File: src/rtl/alu_issue_ctrl_if.sv
// ---------------------------------------------------------------------------
// alu_issue_ctrl_if
// Handshake bundle for alu_issue_ctrl.
//   instr_* : instruction channel (valid/ready), offered by the issuer.
//   res_*   : result channel (valid/ready), offered by alu_issue_ctrl.
// Modports:
//   slave  : view used by alu_issue_ctrl (accepts instructions, emits results)
//   master : view used by the environment driving instructions and taking results
// ---------------------------------------------------------------------------
interface alu_issue_ctrl_if #(
  parameter int DATA_W = 8,
  parameter int AW     = 2
);
  logic              instr_valid;
  logic              instr_ready;
  logic [3:0]        instr_op;
  logic [AW-1:0]     instr_rd;
  logic [AW-1:0]     instr_rs1;
  logic [AW-1:0]     instr_rs2;

  logic              res_valid;
  logic              res_ready;
  logic [DATA_W-1:0] res_data;
  logic              res_carry;
  logic [AW-1:0]     res_rd;
  logic              res_err;

  modport slave (
    input  instr_valid, instr_op, instr_rd, instr_rs1, instr_rs2, res_ready,
    output instr_ready, res_valid, res_data, res_carry, res_rd, res_err
  );

  modport master (
    output instr_valid, instr_op, instr_rd, instr_rs1, instr_rs2, res_ready,
    input  instr_ready, res_valid, res_data, res_carry, res_rd, res_err
  );
endinterface

File: src/rtl/alu_issue_ctrl.sv
// ---------------------------------------------------------------------------
// alu_issue_ctrl
// Sequential issue/retire wrapper around an external 8-bit combinational ALU.
// Instructions name registers of a small internal register file; operands are
// read at acceptance, driven to the ALU for one cycle, and the ALU result is
// written back and offered downstream.
//
// Ports:
//   clk, rst_n             clock (rising edge), asynchronous active-low reset
//   bus (slave)            instruction and result valid/ready channels
//   ld_en/ld_addr/ld_data  external register-file load, honoured in any state
//   rf_rd_addr/rf_rd_data  combinational debug read of the register file
//   alu_a/alu_b/alu_sel    registered operands/opcode to the ALU
//   alu_out/alu_carry      combinational ALU result
//   retired_cnt            number of completed result handshakes (mod 256)
// ---------------------------------------------------------------------------
module alu_issue_ctrl #(
  parameter int DATA_W   = 8,
  parameter int RF_DEPTH = 4,
  parameter int AW       = 2
) (
  input  logic              clk,
  input  logic              rst_n,
  alu_issue_ctrl_if.slave   bus,
  input  logic              ld_en,
  input  logic [AW-1:0]     ld_addr,
  input  logic [DATA_W-1:0] ld_data,
  input  logic [AW-1:0]     rf_rd_addr,
  output logic [DATA_W-1:0] rf_rd_data,
  output logic [DATA_W-1:0] alu_a,
  output logic [DATA_W-1:0] alu_b,
  output logic [3:0]        alu_sel,
  input  logic [DATA_W-1:0] alu_out,
  input  logic              alu_carry,
  output logic [7:0]        retired_cnt
);

  typedef enum logic [1:0] {
    IDLE = 2'd0,
    EXEC = 2'd1,
    RESP = 2'd2
  } state_t;

  state_t            state;
  logic [AW-1:0]     rd_q;
  logic [DATA_W-1:0] rf [RF_DEPTH];

  logic accept;
  logic retire;
  logic op_illegal;
  logic wb_en;

  // alu_sel holds the opcode of the instruction in flight while in EXEC.
  assign op_illegal = (alu_sel > 4'd9);
  assign accept     = (state == IDLE) && bus.instr_valid && bus.instr_ready;
  assign retire     = (state == RESP) && bus.res_valid && bus.res_ready;
  assign wb_en      = (state == EXEC) && !op_illegal;

  assign rf_rd_data = rf[rf_rd_addr];

  // Control FSM with registered outputs. instr_ready comes back one cycle
  // after reset release, and immediately on retire so the issue interval
  // stays at three cycles.
  always_ff @(posedge clk or negedge rst_n) begin
    if (!rst_n) begin
      state         <= IDLE;
      bus.instr_ready <= 1'b0;
      alu_a         <= '0;
      alu_b         <= '0;
      alu_sel       <= '0;
      rd_q          <= '0;
      bus.res_valid <= 1'b0;
      bus.res_data  <= '0;
      bus.res_carry <= 1'b0;
      bus.res_rd    <= '0;
      bus.res_err   <= 1'b0;
      retired_cnt   <= '0;
    end else begin
      case (state)
        IDLE: begin
          if (accept) begin
            // Operands read here see the RF before any same-edge load.
            alu_a           <= rf[bus.instr_rs1];
            alu_b           <= rf[bus.instr_rs2];
            alu_sel         <= bus.instr_op;
            rd_q            <= bus.instr_rd;
            bus.instr_ready <= 1'b0;
            state           <= EXEC;
          end else begin
            bus.instr_ready <= 1'b1;
          end
        end
        EXEC: begin
          bus.res_valid <= 1'b1;
          bus.res_rd    <= rd_q;
          if (op_illegal) begin
            bus.res_err   <= 1'b1;
            bus.res_data  <= '0;
            bus.res_carry <= 1'b0;
          end else begin
            bus.res_err   <= 1'b0;
            bus.res_data  <= alu_out;
            bus.res_carry <= alu_carry;
          end
          state <= RESP;
        end
        RESP: begin
          if (retire) begin
            bus.res_valid   <= 1'b0;
            retired_cnt     <= retired_cnt + 8'd1;
            bus.instr_ready <= 1'b1;
            state           <= IDLE;
          end
        end
        default: begin
          state <= IDLE;
        end
      endcase
    end
  end

  // Register file. The writeback is the later assignment so it wins over an
  // external load to the same register on the same edge.
  always_ff @(posedge clk or negedge rst_n) begin
    if (!rst_n) begin
      for (int i = 0; i < RF_DEPTH; i++) begin
        rf[i] <= '0;
      end
    end else begin
      if (ld_en) begin
        rf[ld_addr] <= ld_data;
      end
      if (wb_en) begin
        rf[rd_q] <= alu_out;
      end
    end
  end

endmodule

File: src/flat_wrapper.sv
// flat-port wrapper written by rule: the top's interface ports become plain ports
module alu_issue_ctrl_flat 
#(
  parameter int DATA_W   = 8,
  parameter int RF_DEPTH = 4,
  parameter int AW       = 2
)
  (clk, rst_n, ld_en, ld_addr, ld_data, rf_rd_addr, rf_rd_data, alu_a, alu_b, alu_sel, alu_out, alu_carry, retired_cnt, bus_instr_valid, bus_instr_op, bus_instr_rd, bus_instr_rs1, bus_instr_rs2, bus_res_ready, bus_instr_ready, bus_res_valid, bus_res_data, bus_res_carry, bus_res_rd, bus_res_err);
  alu_issue_ctrl_if #(.DATA_W(DATA_W), .AW(AW)) bus_i ();
  input  logic clk;
  input  logic rst_n;
  input  logic ld_en;
  input  logic [AW-1:0] ld_addr;
  input  logic [DATA_W-1:0] ld_data;
  input  logic [AW-1:0] rf_rd_addr;
  output logic [DATA_W-1:0] rf_rd_data;
  output logic [DATA_W-1:0] alu_a;
  output logic [DATA_W-1:0] alu_b;
  output logic [3:0] alu_sel;
  input  logic [DATA_W-1:0] alu_out;
  input  logic alu_carry;
  output logic [7:0] retired_cnt;
  input wire logic [$bits(bus_i.instr_valid)-1:0] bus_instr_valid;
  input wire logic [$bits(bus_i.instr_op)-1:0] bus_instr_op;
  input wire logic [$bits(bus_i.instr_rd)-1:0] bus_instr_rd;
  input wire logic [$bits(bus_i.instr_rs1)-1:0] bus_instr_rs1;
  input wire logic [$bits(bus_i.instr_rs2)-1:0] bus_instr_rs2;
  input wire logic [$bits(bus_i.res_ready)-1:0] bus_res_ready;
  output wire logic [$bits(bus_i.instr_ready)-1:0] bus_instr_ready;
  output wire logic [$bits(bus_i.res_valid)-1:0] bus_res_valid;
  output wire logic [$bits(bus_i.res_data)-1:0] bus_res_data;
  output wire logic [$bits(bus_i.res_carry)-1:0] bus_res_carry;
  output wire logic [$bits(bus_i.res_rd)-1:0] bus_res_rd;
  output wire logic [$bits(bus_i.res_err)-1:0] bus_res_err;
  assign bus_i.instr_valid = bus_instr_valid;
  assign bus_i.instr_op = bus_instr_op;
  assign bus_i.instr_rd = bus_instr_rd;
  assign bus_i.instr_rs1 = bus_instr_rs1;
  assign bus_i.instr_rs2 = bus_instr_rs2;
  assign bus_i.res_ready = bus_res_ready;
  assign bus_instr_ready = bus_i.instr_ready;
  assign bus_res_valid = bus_i.res_valid;
  assign bus_res_data = bus_i.res_data;
  assign bus_res_carry = bus_i.res_carry;
  assign bus_res_rd = bus_i.res_rd;
  assign bus_res_err = bus_i.res_err;
  alu_issue_ctrl #(.DATA_W(DATA_W), .RF_DEPTH(RF_DEPTH), .AW(AW)) u_core (.clk(clk), .rst_n(rst_n), .bus(bus_i), .ld_en(ld_en), .ld_addr(ld_addr), .ld_data(ld_data), .rf_rd_addr(rf_rd_addr), .rf_rd_data(rf_rd_data), .alu_a(alu_a), .alu_b(alu_b), .alu_sel(alu_sel), .alu_out(alu_out), .alu_carry(alu_carry), .retired_cnt(retired_cnt));
endmodule
File: config.mk
export PLATFORM = ihp-sg13g2
export DESIGN_NAME = alu_issue_ctrl_flat
export DESIGN_NICKNAME = d
export VERILOG_FILES = /design/src/rtl/alu_issue_ctrl_if.sv /design/src/rtl/alu_issue_ctrl.sv /design/src/flat_wrapper.sv
export SDC_FILE = /design/constraint.sdc
export NUM_CORES = 1
export LEC_CHECK = 0
export ABC_AREA = 1
export BUFFER_PORTS_ARGS = -buffer_cell sg13g2_buf_2
export CAP_MARGIN = 20
export CORE_ASPECT_RATIO = 1.75
export CORE_MARGIN = 25
export CORE_UTILIZATION = 50
export CTS_BUF_LIST = sg13g2_buf_8 sg13g2_buf_16
export DETAILED_ROUTE_END_ITERATION = 10
export PLACE_DENSITY = 0.86
export RECOVER_POWER = 50
export SETUP_SLACK_MARGIN = 0.05
export SYNTH_ARGS = -nofsm -noshare
export SYNTH_HDL_FRONTEND = slang
export SYNTH_SLANG_ARGS = --single-unit
File: constraint.sdc
create_clock -name clk -period 0.91 [get_ports clk]
set_input_delay 0.182 -clock clk [delete_from_list [all_inputs] [get_ports clk]]
set_output_delay 0.182 -clock clk [all_outputs]
set_load 0.005 [all_outputs]
==> run_results.csv, run 1 <==
group,metric,value,unit
pwr,pwr-share-seq,50.7,%
worst_setup_path,critPathMaxFanout,5,
pwr,clockPowerShare,39.3,%
floorplanning,num_rows,43,
route,drtAntennaViolNets,0,
sta,hold_violations,0,
pwr,p_sw,2.01,mW
clock_tree,clk_latency,0.30,ns
finish,n_antenna_cell,0,
synthesis,synth_top_area_share,47.7,%
worst_setup_path,r2r-end,"u_core.rf[20]$_DFF_PN0_",
finish,stdcell_area,11200,um2
grt,antenna_found_initial,0,
synthesis,synthTopCellsByArea,"dfrbpq_1 (48%), nand2_1 (12%), a21oi_1 (6.3%)",
finish,syn_to_final_growth,39.2,%
run,cap_violations,0,
route,wl_per_cell,30.8,um
synthesis,syn_nets,603,
grt,grt_max_degree,17,
sta,final.setup.worst_slack,-0.216,ns
worst_setup_path,critPathCaptureType,"flip-flop",
finish,drive_gt1_share,39.5,%
route,first_pass_iters,5,
route,drc,0,
placed_design,place_congestion,0.537,
route,vias,5165,
sta,slew_violations,0,
worst_setup_path,rrSetupSlack,-0.22,ns
synthesis,synth-main-ff-cell,"dfrbpq_1",
clock_tree,cts-root-buf,"buf_8",
sta,fmax,888,MHz
floorplanning,start_util,51.9,%
worst_setup_path,crit_required,1.08,ns
finish,fillers,656,
route,first_iter_violations,613,
synthesis,ys_seq_elements,78,
pwr,internal_power,7.96,mW
sta,relSlewSlack,89.8,%
clock_tree,htree_levels,4,
pwr,irDropWorstVdd,9.38,mV
floorplanning,die_w,146,um
pwr,switching_share,20.1,%
hold_path,whs_path_depth,3,
worst_setup_path,path_class,"flip-flop to flip-flop",
pwr,finalPower,9.97,mW
synthesis,syn_inst,567,
finish,final_common_cell,"buf_2",
route,vias_per_cell,6.56,
floorplanning,die_area,31700,um2
clock_tree,clock-sinks,78,
clock_tree,cts_buffer_depth,2,
worst_setup_path,r2r_start,"u_core.state[0]$_DFFE_PN0P_",
placed_design,post-dp-hpwl,15400,um
synthesis,synth_seq_area_share,47.7,%
sta,setup_viol,76,
floorplanning,taps,0,
floorplanning,core_area,15400,um2
placed_design,place_inst,708,
clock_tree,cts_tree,"done",
route,drt_wl_total,24200,um
grt,first_global_vias,4748,
sta,rsz0062_at_grt,"true",
synthesis,avgSynthCellArea,14.1,um2
outcome,violations,"fanout limit, setup timing",
synthesis,synth_cell_types,25,
pwr,p_leak,377,nW
placed_design,post_dp_cell_area,9400,um2
clock_tree,cts_hold_buf,0,
synthesis,yosysWarnings,1,
sta,drv_fanout,1,
floorplanning,ios,86,
clock_tree,clk_pin_slew_worst_paths,0.03,ns
grt,gr-usage-all-layers,9.72,%
sta,setup_tns,-7.82,ns
clock_tree,cts_buffers,17,
sta,fin_crit,1.13,ns
synthesis,yosysTopAreaCell,"dfrbpq_1",
finish,layout.cells.non_filler,787,
worst_setup_path,critPathLaunchType,"flip-flop",
worst_setup_path,arrival,1.30,ns
worst_setup_path,reg2regPathDepth,10,
hold_path,worstHoldPathType,"primary input to flip-flop",
floorplanning,die_y,218,um
outcome,status,"finished, violations left",
hold_path,hp-start,"alu_carry",
finish,layout_common_cells,"buf_2 (113), nand2_1 (94), buf_1 (71)",
grt,overflow,0,
hold_path,hold_end,"u_core.bus.res_carry$_DFFE_PN0P_",
sta,max_slew.worst_pin.slew,0.256,ns
grt,grt_pass1_wl,34200,um
finish,finalNetCount,810,
finish,final_util,72.3,%
sta,fin_crit_sh,124,%
sta,fin_worst_skew,0.00644,ns
placed_design,io_buffer_count,85,
pwr,combPwrFrac,10.0,%
pwr,p_per_area,893,nW/um2
synthesis,syn-cell-area,8020,um2
## routing by layer
layer | routed length [um] | GRT usage [%] | vias up
Metal1 | - | - | 2344
Metal3 | 8280 | 11.8 | 454
Metal4 | 4170 | 2.94 | 13
Metal5 | 40 | 0 | -
Metal2 | 11700 | 26.2 | 2354
## synth_stat cells (all sizes together) (3+ instances only)
library cell,number
a21oi,72
a22oi,24
buf,27
dfrbpq,78
inv,54
mux2,5
nand2,153
nand2b,16
nand3,35
nor2,63
nor2b,4
nor3,3
o21ai,26
## state kept, by name (all words and copies together) (netlist names), 2 cells and up
signal and flops:
u_core.bus.res_rd 2, u_core.retired_cnt 8, u_core.rf 32, u_core.rd_q 2, u_core.state 2, u_core.alu_sel 4, u_core.bus.res_data 8, u_core.alu_a 8
u_core.alu_b 8
## critical path, stage by stage, from the launching register on
cell,delay (ns)
dfrbpq_2,0.19
inv_4,0.03
nor2_2,0.10
inv_4,0.05
nor3_2,0.11
buf_8,0.12
nand2_2,0.09
buf_2,0.12
nand2_1,0.04
nand2_1,0.10
nand2_2,0.06
## power by group through the flow
stage                     logic [mW]  registers (mW)  clock network (mW)
after floorplan                0.451            4.97                   0
after global placement         0.735            5.04                   0
after detailed placement       0.762            5.05                   0
after CTS                      0.865            5.03                3.90
after global routing            1.08            5.07                4.09
final                          0.994            5.06                3.92
## cells by family (layout without fill, tap and decap cells)
| family | Yosys count | after routing | share of synthesized area (%) |
|---|---|---|---|
| AO/OA/AOI/OAI | 123 | 123 | 15.6 |
| XOR/XNOR | 4 | 4 | 0.724 |
| buffers and inverters | 81 | 301 | 7.24 |
| flip-flops | 78 | 78 | 47.7 |
| multiplexers | 5 | 5 | 1.13 |
| AND/OR/NAND/NOR | 276 | 276 | 27.7 |
## what timing repair did
item / 4_1_cts / 5_1_grt
gates resized for setup: 79 / 82
setup buffers: 28 / 25
pin swaps: 17 / 18
setup endpoints to repair: 82 / 88
## metrics by stage
| step | hold slack (ns) | setup WS (ns) |
|---|---|---|
| finish | 0.0675 | -0.216 |
| global route | 0.0416 | -0.265 |
| CTS | 0.0534 | -0.140 |
| detailed placement | 0.284 | -0.149 |
| global placement | 0.277 | -0.100 |
| floorplan | 0.273 | -0.0902 |
## how the worst max path moves through the flow
stage | from | to | slack [ns] | cells after the start
6_report | u_core.state[0]$_DFFE_PN0P_ | u_core.rf[20]$_DFF_PN0_ | -0.22 | 10
5_1_grt | u_core.state[1]$_DFFE_PN0P_ | u_core.rf[14]$_DFF_PN0_ | -0.27 | 9
4_1_cts | u_core.state[0]$_DFFE_PN0P_ | u_core.rf[6]$_DFF_PN0_ | -0.14 | 9
3_5_place_dp | u_core.state[0]$_DFFE_PN0P_ | u_core.rf[19]$_DFF_PN0_ | -0.15 | 9
3_3_place_gp | u_core.state[0]$_DFFE_PN0P_ | u_core.rf[20]$_DFF_PN0_ | -0.10 | 9
2_1_floorplan | u_core.state[0]$_DFFE_PN0P_ | u_core.rf[29]$_DFF_PN0_ | -0.09 | 10
## area by class of cell
cell class	instances	area (um2)	area share (%)
timing repair buffer	215	2240	20.1
sequential	78	3880	34.7
inverter	54	314	2.81
clock buffer	17	749	6.71
multi-input combinational	408	3900	34.9
clock inverter	15	81.6	0.731
Note: power is estimated with default switching activity, not from simulation.
==> run 2, diff against run 1 <==
- SETUP_SLACK_MARGIN: 0.05 -> unset
==> run_results.csv, run 2 (synthesized netlist as in run 1, its figures left out) <==
group,metric,value,unit
clock_tree,cts-root-buf,"buf_8",
grt,antenna_found_initial,0,
floorplanning,ios,86,
grt,gr-max-usage-layer,"Metal2",
hold_path,whs_path_depth,3,
worst_setup_path,critPathCaptureType,"flip-flop",
route,first_pass_iters,5,
finish,drive_gt1_share,36.0,%
clock_tree,cts_buffer_depth,2,
sta,setup_viol,80,
sta,fin_worst_skew,0.00761,ns
floorplanning,start_util,51.9,%
grt,grtUsagemetal3,10.8,%
clock_tree,clk_latency,0.30,ns
route,vias,5170,
worst_setup_path,rrSetupSlack,-0.22,ns
finish,finalNetCount,804,
route,wl_metal3,8060,um
sta,drv_fanout,1,
floorplanning,taps,0,
finish,stdcell_area,10800,um2
hold_path,worstHoldPathType,"primary input to flip-flop",
run,cap_violations,0,
outcome,status,"finished, violations left",
placed_design,post-dp-hpwl,16000,um
route,wl_metal4,3650,um
finish,seq_area,3880,um2
sta,hold_violations,0,
grt,globalRoutemetal2Util,26.1,%
finish,fillers,664,
sta,max_slew.worst_pin.slew,0.270,ns
worst_setup_path,crit_required,1.08,ns
placed_design,io_buffer_count,85,
route,drc,0,
grt,grt_pass1_wl,32000,um
clock_tree,htree_levels,4,
finish,multiInputGateArea,3850,um2
sta,final.setup.worst_slack,-0.218,ns
floorplanning,die_area,31700,um2
sta,fin_crit_sh,124,%
pwr,p_per_area,920,nW/um2
clock_tree,cts_buffers,17,
placed_design,place_congestion,0.544,
floorplanning,num_rows,43,
clock_tree,clk_pin_slew_worst_paths,0.03,ns
clock_tree,clock-sinks,78,
grt,first_global_vias,4439,
grt,use_metal4,1.87,%
finish,layout_common_cells,"buf_2 (108), nand2_1 (98), buf_1 (83)",
pwr,irDropWorstVdd,9.08,mV
worst_setup_path,r2r_start,"u_core.state[0]$_DFFE_PN0P_",
floorplanning,die_w,146,um
grt,gr-usage-all-layers,9.18,%
placed_design,post_dp_cell_area,9400,um2
route,wl_per_cell,30.3,um
route,drtAntennaViolNets,0,
sta,relSlewSlack,89.2,%
finish,n_antenna_cell,0,
finish,regMostFlops,"u_core.rf",
route,vias_per_cell,6.62,
grt,grt_max_degree,17,
worst_setup_path,reg2regPathDepth,9,
route,wirelength_metal2,11900,um
worst_setup_path,path_class,"flip-flop to flip-flop",
worst_setup_path,arrival,1.29,ns
worst_setup_path,critPathLaunchType,"flip-flop",
pwr,p_leak,390,nW
route,first_iter_violations,461,
finish,syn_to_final_growth,35.0,%
grt,overflow,0,
sta,fmax,887,MHz
sta,slew_violations,0,
sta,setup_tns,-7.41,ns
finish,largest_register_ffs,32,
finish,final_common_cell,"buf_2",
worst_setup_path,critPathMaxFanout,7,
route,drt_wl_total,23700,um
hold_path,hp-start,"alu_carry",
clock_tree,cts_tree,"done",
sta,rsz0062_at_grt,"true",
floorplanning,die_y,218,um
sta,fin_crit,1.13,ns
floorplanning,core_area,15400,um2
outcome,violations,"fanout limit, setup timing",
worst_setup_path,startpoint,"u_core.state[0]$_DFFE_PN0P_",
-- run 2: cell type report --
class	count	area share, %
clock inverter	15	0.754
sequential	78	35.8
inverter	54	2.85
clock buffer	17	6.92
multi-input combinational	408	35.6
timing repair buffer	209	18.0
-- run 2: final timing paths --
| check | endpoint |
|---|---|
| setup / recovery | u_core.rf[31]$_DFF_PN0_ |
| min in group asynchronous | u_core.bus.res_data[0]$_DFFE_PN0P_ |
| hold / removal | u_core.bus.res_carry$_DFFE_PN0P_ |
| hold reg to reg | u_core.bus.res_data[1]$_DFFE_PN0P_ |
| max in group asynchronous | u_core.state[0]$_DFFE_PN0P_ |
| setup reg to reg | u_core.rf[31]$_DFF_PN0_ |
-- run 2: per-stage QoR --
step	util [%]	worst slack (ns)	total power [mW]	hold slack, ns	std cells
after CTS	68.5	-0.144	9.82	0.0379	766
after floorplan	-	-0.0902	5.42	0.271	567
final	70.1	-0.218	9.96	0.0558	781
after global routing	70.1	-0.284	10.2	0.0251	781
after detailed placement	60.9	-0.145	5.83	0.285	712
after global placement	60.8	-0.0928	5.78	0.275	711
-- run 2: timing repair --
item                                    4_1_cts  5_1_grt
cloned                                        0        0
pin swaps                                    14       14
setup buffers                                22       19
resized for setup                            64       52
endpoints found under the setup margin       75       85
endpoints found under the hold margin         0        0
hold buffers                                  0        0
-- run 2: power by group --
group          total, mW  switching (mW)  internal, mW
sequential          5.08           0.180          4.90
combinational      0.991           0.600         0.391
clock               3.88            1.21          2.68
total               9.96            1.99          7.97
-- run 2: worst max-delay path, stage by stage (launching register included) --
cell and delay (ns):
dfrbpq_2 0.19, inv_4 0.03, nor2_2 0.10, inv_4 0.04, nor3_2 0.09, buf_8 0.11
nand2_2 0.12, buf_8 0.12, nand3_1 0.09, nand2_2 0.10
-- run 2: per-layer routing --
metal / vias up / share of wire [%]
Metal1: 2338 / -
Metal2: 2367 / 50
Metal3: 448 / 34
Metal4: 17 / 15
Metal5: - / 0.44
==> run 3, diff against run 2 <==
- BUFFER_PORTS_ARGS: -buffer_cell sg13g2_buf_2 -> unset
- CORE_MARGIN: 25 -> unset
- DONT_BUFFER_PORTS: unset -> 1
- PLACE_DENSITY: 0.86 -> 0.79
==> run_results.csv, run 3 (synthesized netlist as in run 1, its figures left out) <==
group,metric,value,unit
sta,fmax,952,MHz
sta,max_slew.worst_pin.slew,0.251,ns
placed_design,dp_slack,-0.110,ns
floorplanning,ios,86,
placed_design,post_dp_cell_area,8310,um2
floorplanning,core_area,15400,um2
clock_tree,cts-root-buf,"buf_8",
pwr,irDropWorstVdd,12.9,mV
route,wl_per_cell,29.2,um
finish,final_common_cell,"nand2_1",
placed_design,place_congestion,0.540,
placed_design,place_inst,596,
worst_setup_path,critPathMaxFanout,8,
finish,largest_register_ffs,32,
floorplanning,die_w,131,um
route,drt_wl_total,19300,um
clock_tree,clk_pin_slew_worst_paths,0.03,ns
route,drc,0,
floorplanning,taps,0,
hold_path,worstHoldPathType,"primary input to async pin",
worst_setup_path,crit_family,"simple AND/OR/NAND/NOR gates",
finish,regMostFlops,"u_core.rf",
worst_setup_path,crit_path_cell_trace,"inv_4 > nor2_2 > nand2_2 > nor2_2 > buf_2 > a21oi_2 > nand2_1 > nand2_1",
clock_tree,clock-sinks,78,
route,first_pass_iters,4,
outcome,violations,"hold timing, fanout limit, setup timing",
grt,overflow,0,
worst_setup_path,cp_slowest_stage_delay,0.19,ns
worst_setup_path,path_class,"flip-flop to flip-flop",
finish,n_antenna_cell,0,
floorplanning,die_y,203,um
finish,drive_gt1_share,27.1,%
grt,first_global_vias,4001,
route,drtAntennaViolNets,0,
worst_setup_path,critPathLaunchType,"flip-flop",
run,cap_violations,0,
clock_tree,clk_latency,0.29,ns
finish,syn_to_final_growth,24.0,%
outcome,status,"finished, violations left",
finish,layout.cells.non_filler,660,
grt,antenna_found_initial,0,
sta,worst_hold_slack,-0.00227,ns
grt,grt_pass1_wl,28500,um
sta,setup_viol,58,
sta,fin_worst_skew,0.00485,ns
sta,setup_tns,-5.12,ns
route,vias_per_cell,6.52,
placed_design,post-dp-hpwl,13500,um
sta,fin_crit_sh,115,%
worst_setup_path,path_buf_inv,2,
grt,grt_max_degree,69,
sta,rsz0062_at_grt,"true",
pwr,p_leak,424,nW
pwr,p_per_area,965,nW/um2
worst_setup_path,slowest_stage,"dfrbpq_2",
finish,stdcell_area,9940,um2
sta,final.setup.worst_slack,-0.140,ns
sta,relSlewSlack,90.0,%
worst_setup_path,crit_required,1.08,ns
finish,finalNetCount,683,
clock_tree,htree_levels,4,
clock_tree,cts_buffer_depth,2,
sta,drv_fanout,1,
floorplanning,die_area,26500,um2
floorplanning,start_util,51.9,%
route,vias,4300,
floorplanning,num_rows,43,
route,first_iter_violations,370,
sta,fin_crit,1.05,ns
clock_tree,cts_buffers,17,
worst_setup_path,arrival,1.22,ns
placed_design,io_buffer_count,0,
clock_tree,cts_tree,"done",
worst_setup_path,critPathCaptureType,"flip-flop",
finish,layout_common_cells,"nand2_1 (103), inv_1 (65), dfrbpq_1 (52)",
sta,slew_violations,0,
grt,gr-usage-all-layers,9.83,%
sta,hold_violations,11,
## run 3: timing repair
item | CTS | global route
hold buffers | 5 | 4
gates resized for setup | 77 | 32
gates cloned | 0 | 0
setup buffers | 18 | 8
pin swaps | 22 | 16
endpoints found under the setup margin | 70 | 82
endpoints found under the hold margin | 15 | 4
## run 3: where the power goes
| part | internal, mW | total, mW | switching [mW] |
|---|---|---|---|
| Combinational | 0.295 | 0.702 | 0.407 |
| Sequential | 4.89 | 5.05 | 0.159 |
| Clock | 2.68 | 3.84 | 1.16 |
## run 3: final cells by class
| class | instances | area [um2] |
|---|---|---|
| clock buffer | 17 | 749 |
| clock inverter | 15 | 81.6 |
| fill | 756 | 5510 |
| inverter | 54 | 312 |
| multi-input combinational | 408 | 3840 |
| sequential | 78 | 3870 |
| timing repair buffer | 88 | 1090 |
## run 3: routing by layer
layer	GRT usage, %	wire length, um	part of all wire [%]
Metal2	27.0	9900	51
Metal3	12.1	6940	36
Metal4	2.43	2410	13
Metal5	0	3	0.016
## run 3: metrics by stage
step	power, mW	utilization, %	hold WS, ns
after floorplan	5.42	-	0.271
after global placement	5.56	53.8	0.290
after detailed placement	5.58	53.8	0.298
after CTS	9.57	62.9	0.000745
after global routing	9.86	64.3	0.00443
final	9.59	64.3	-0.00227
## run 3: final timing paths
kind	from	end	slack (ns)	cells after the start
max	u_core.state[0]$_DFFE_PN0P_	u_core.rf[4]$_DFF_PN0_	-0.14	8
min	rst_n	u_core.alu_sel[2]$_DFFE_PN0P_	-0.002	0
max reg2reg	u_core.state[0]$_DFFE_PN0P_	u_core.rf[4]$_DFF_PN0_	-0.14	8
min reg2reg	u_core.bus.res_data[5]$_DFFE_PN0P_	u_core.bus.res_data[5]$_DFFE_PN0P_	0.31	2
max in group asynchronous	rst_n	u_core.bus.res_data[1]$_DFFE_PN0P_	0.15	2
min in group clk	bus_instr_rs1[1]	u_core.alu_a[5]$_DFFE_PN0P_	0.05	2
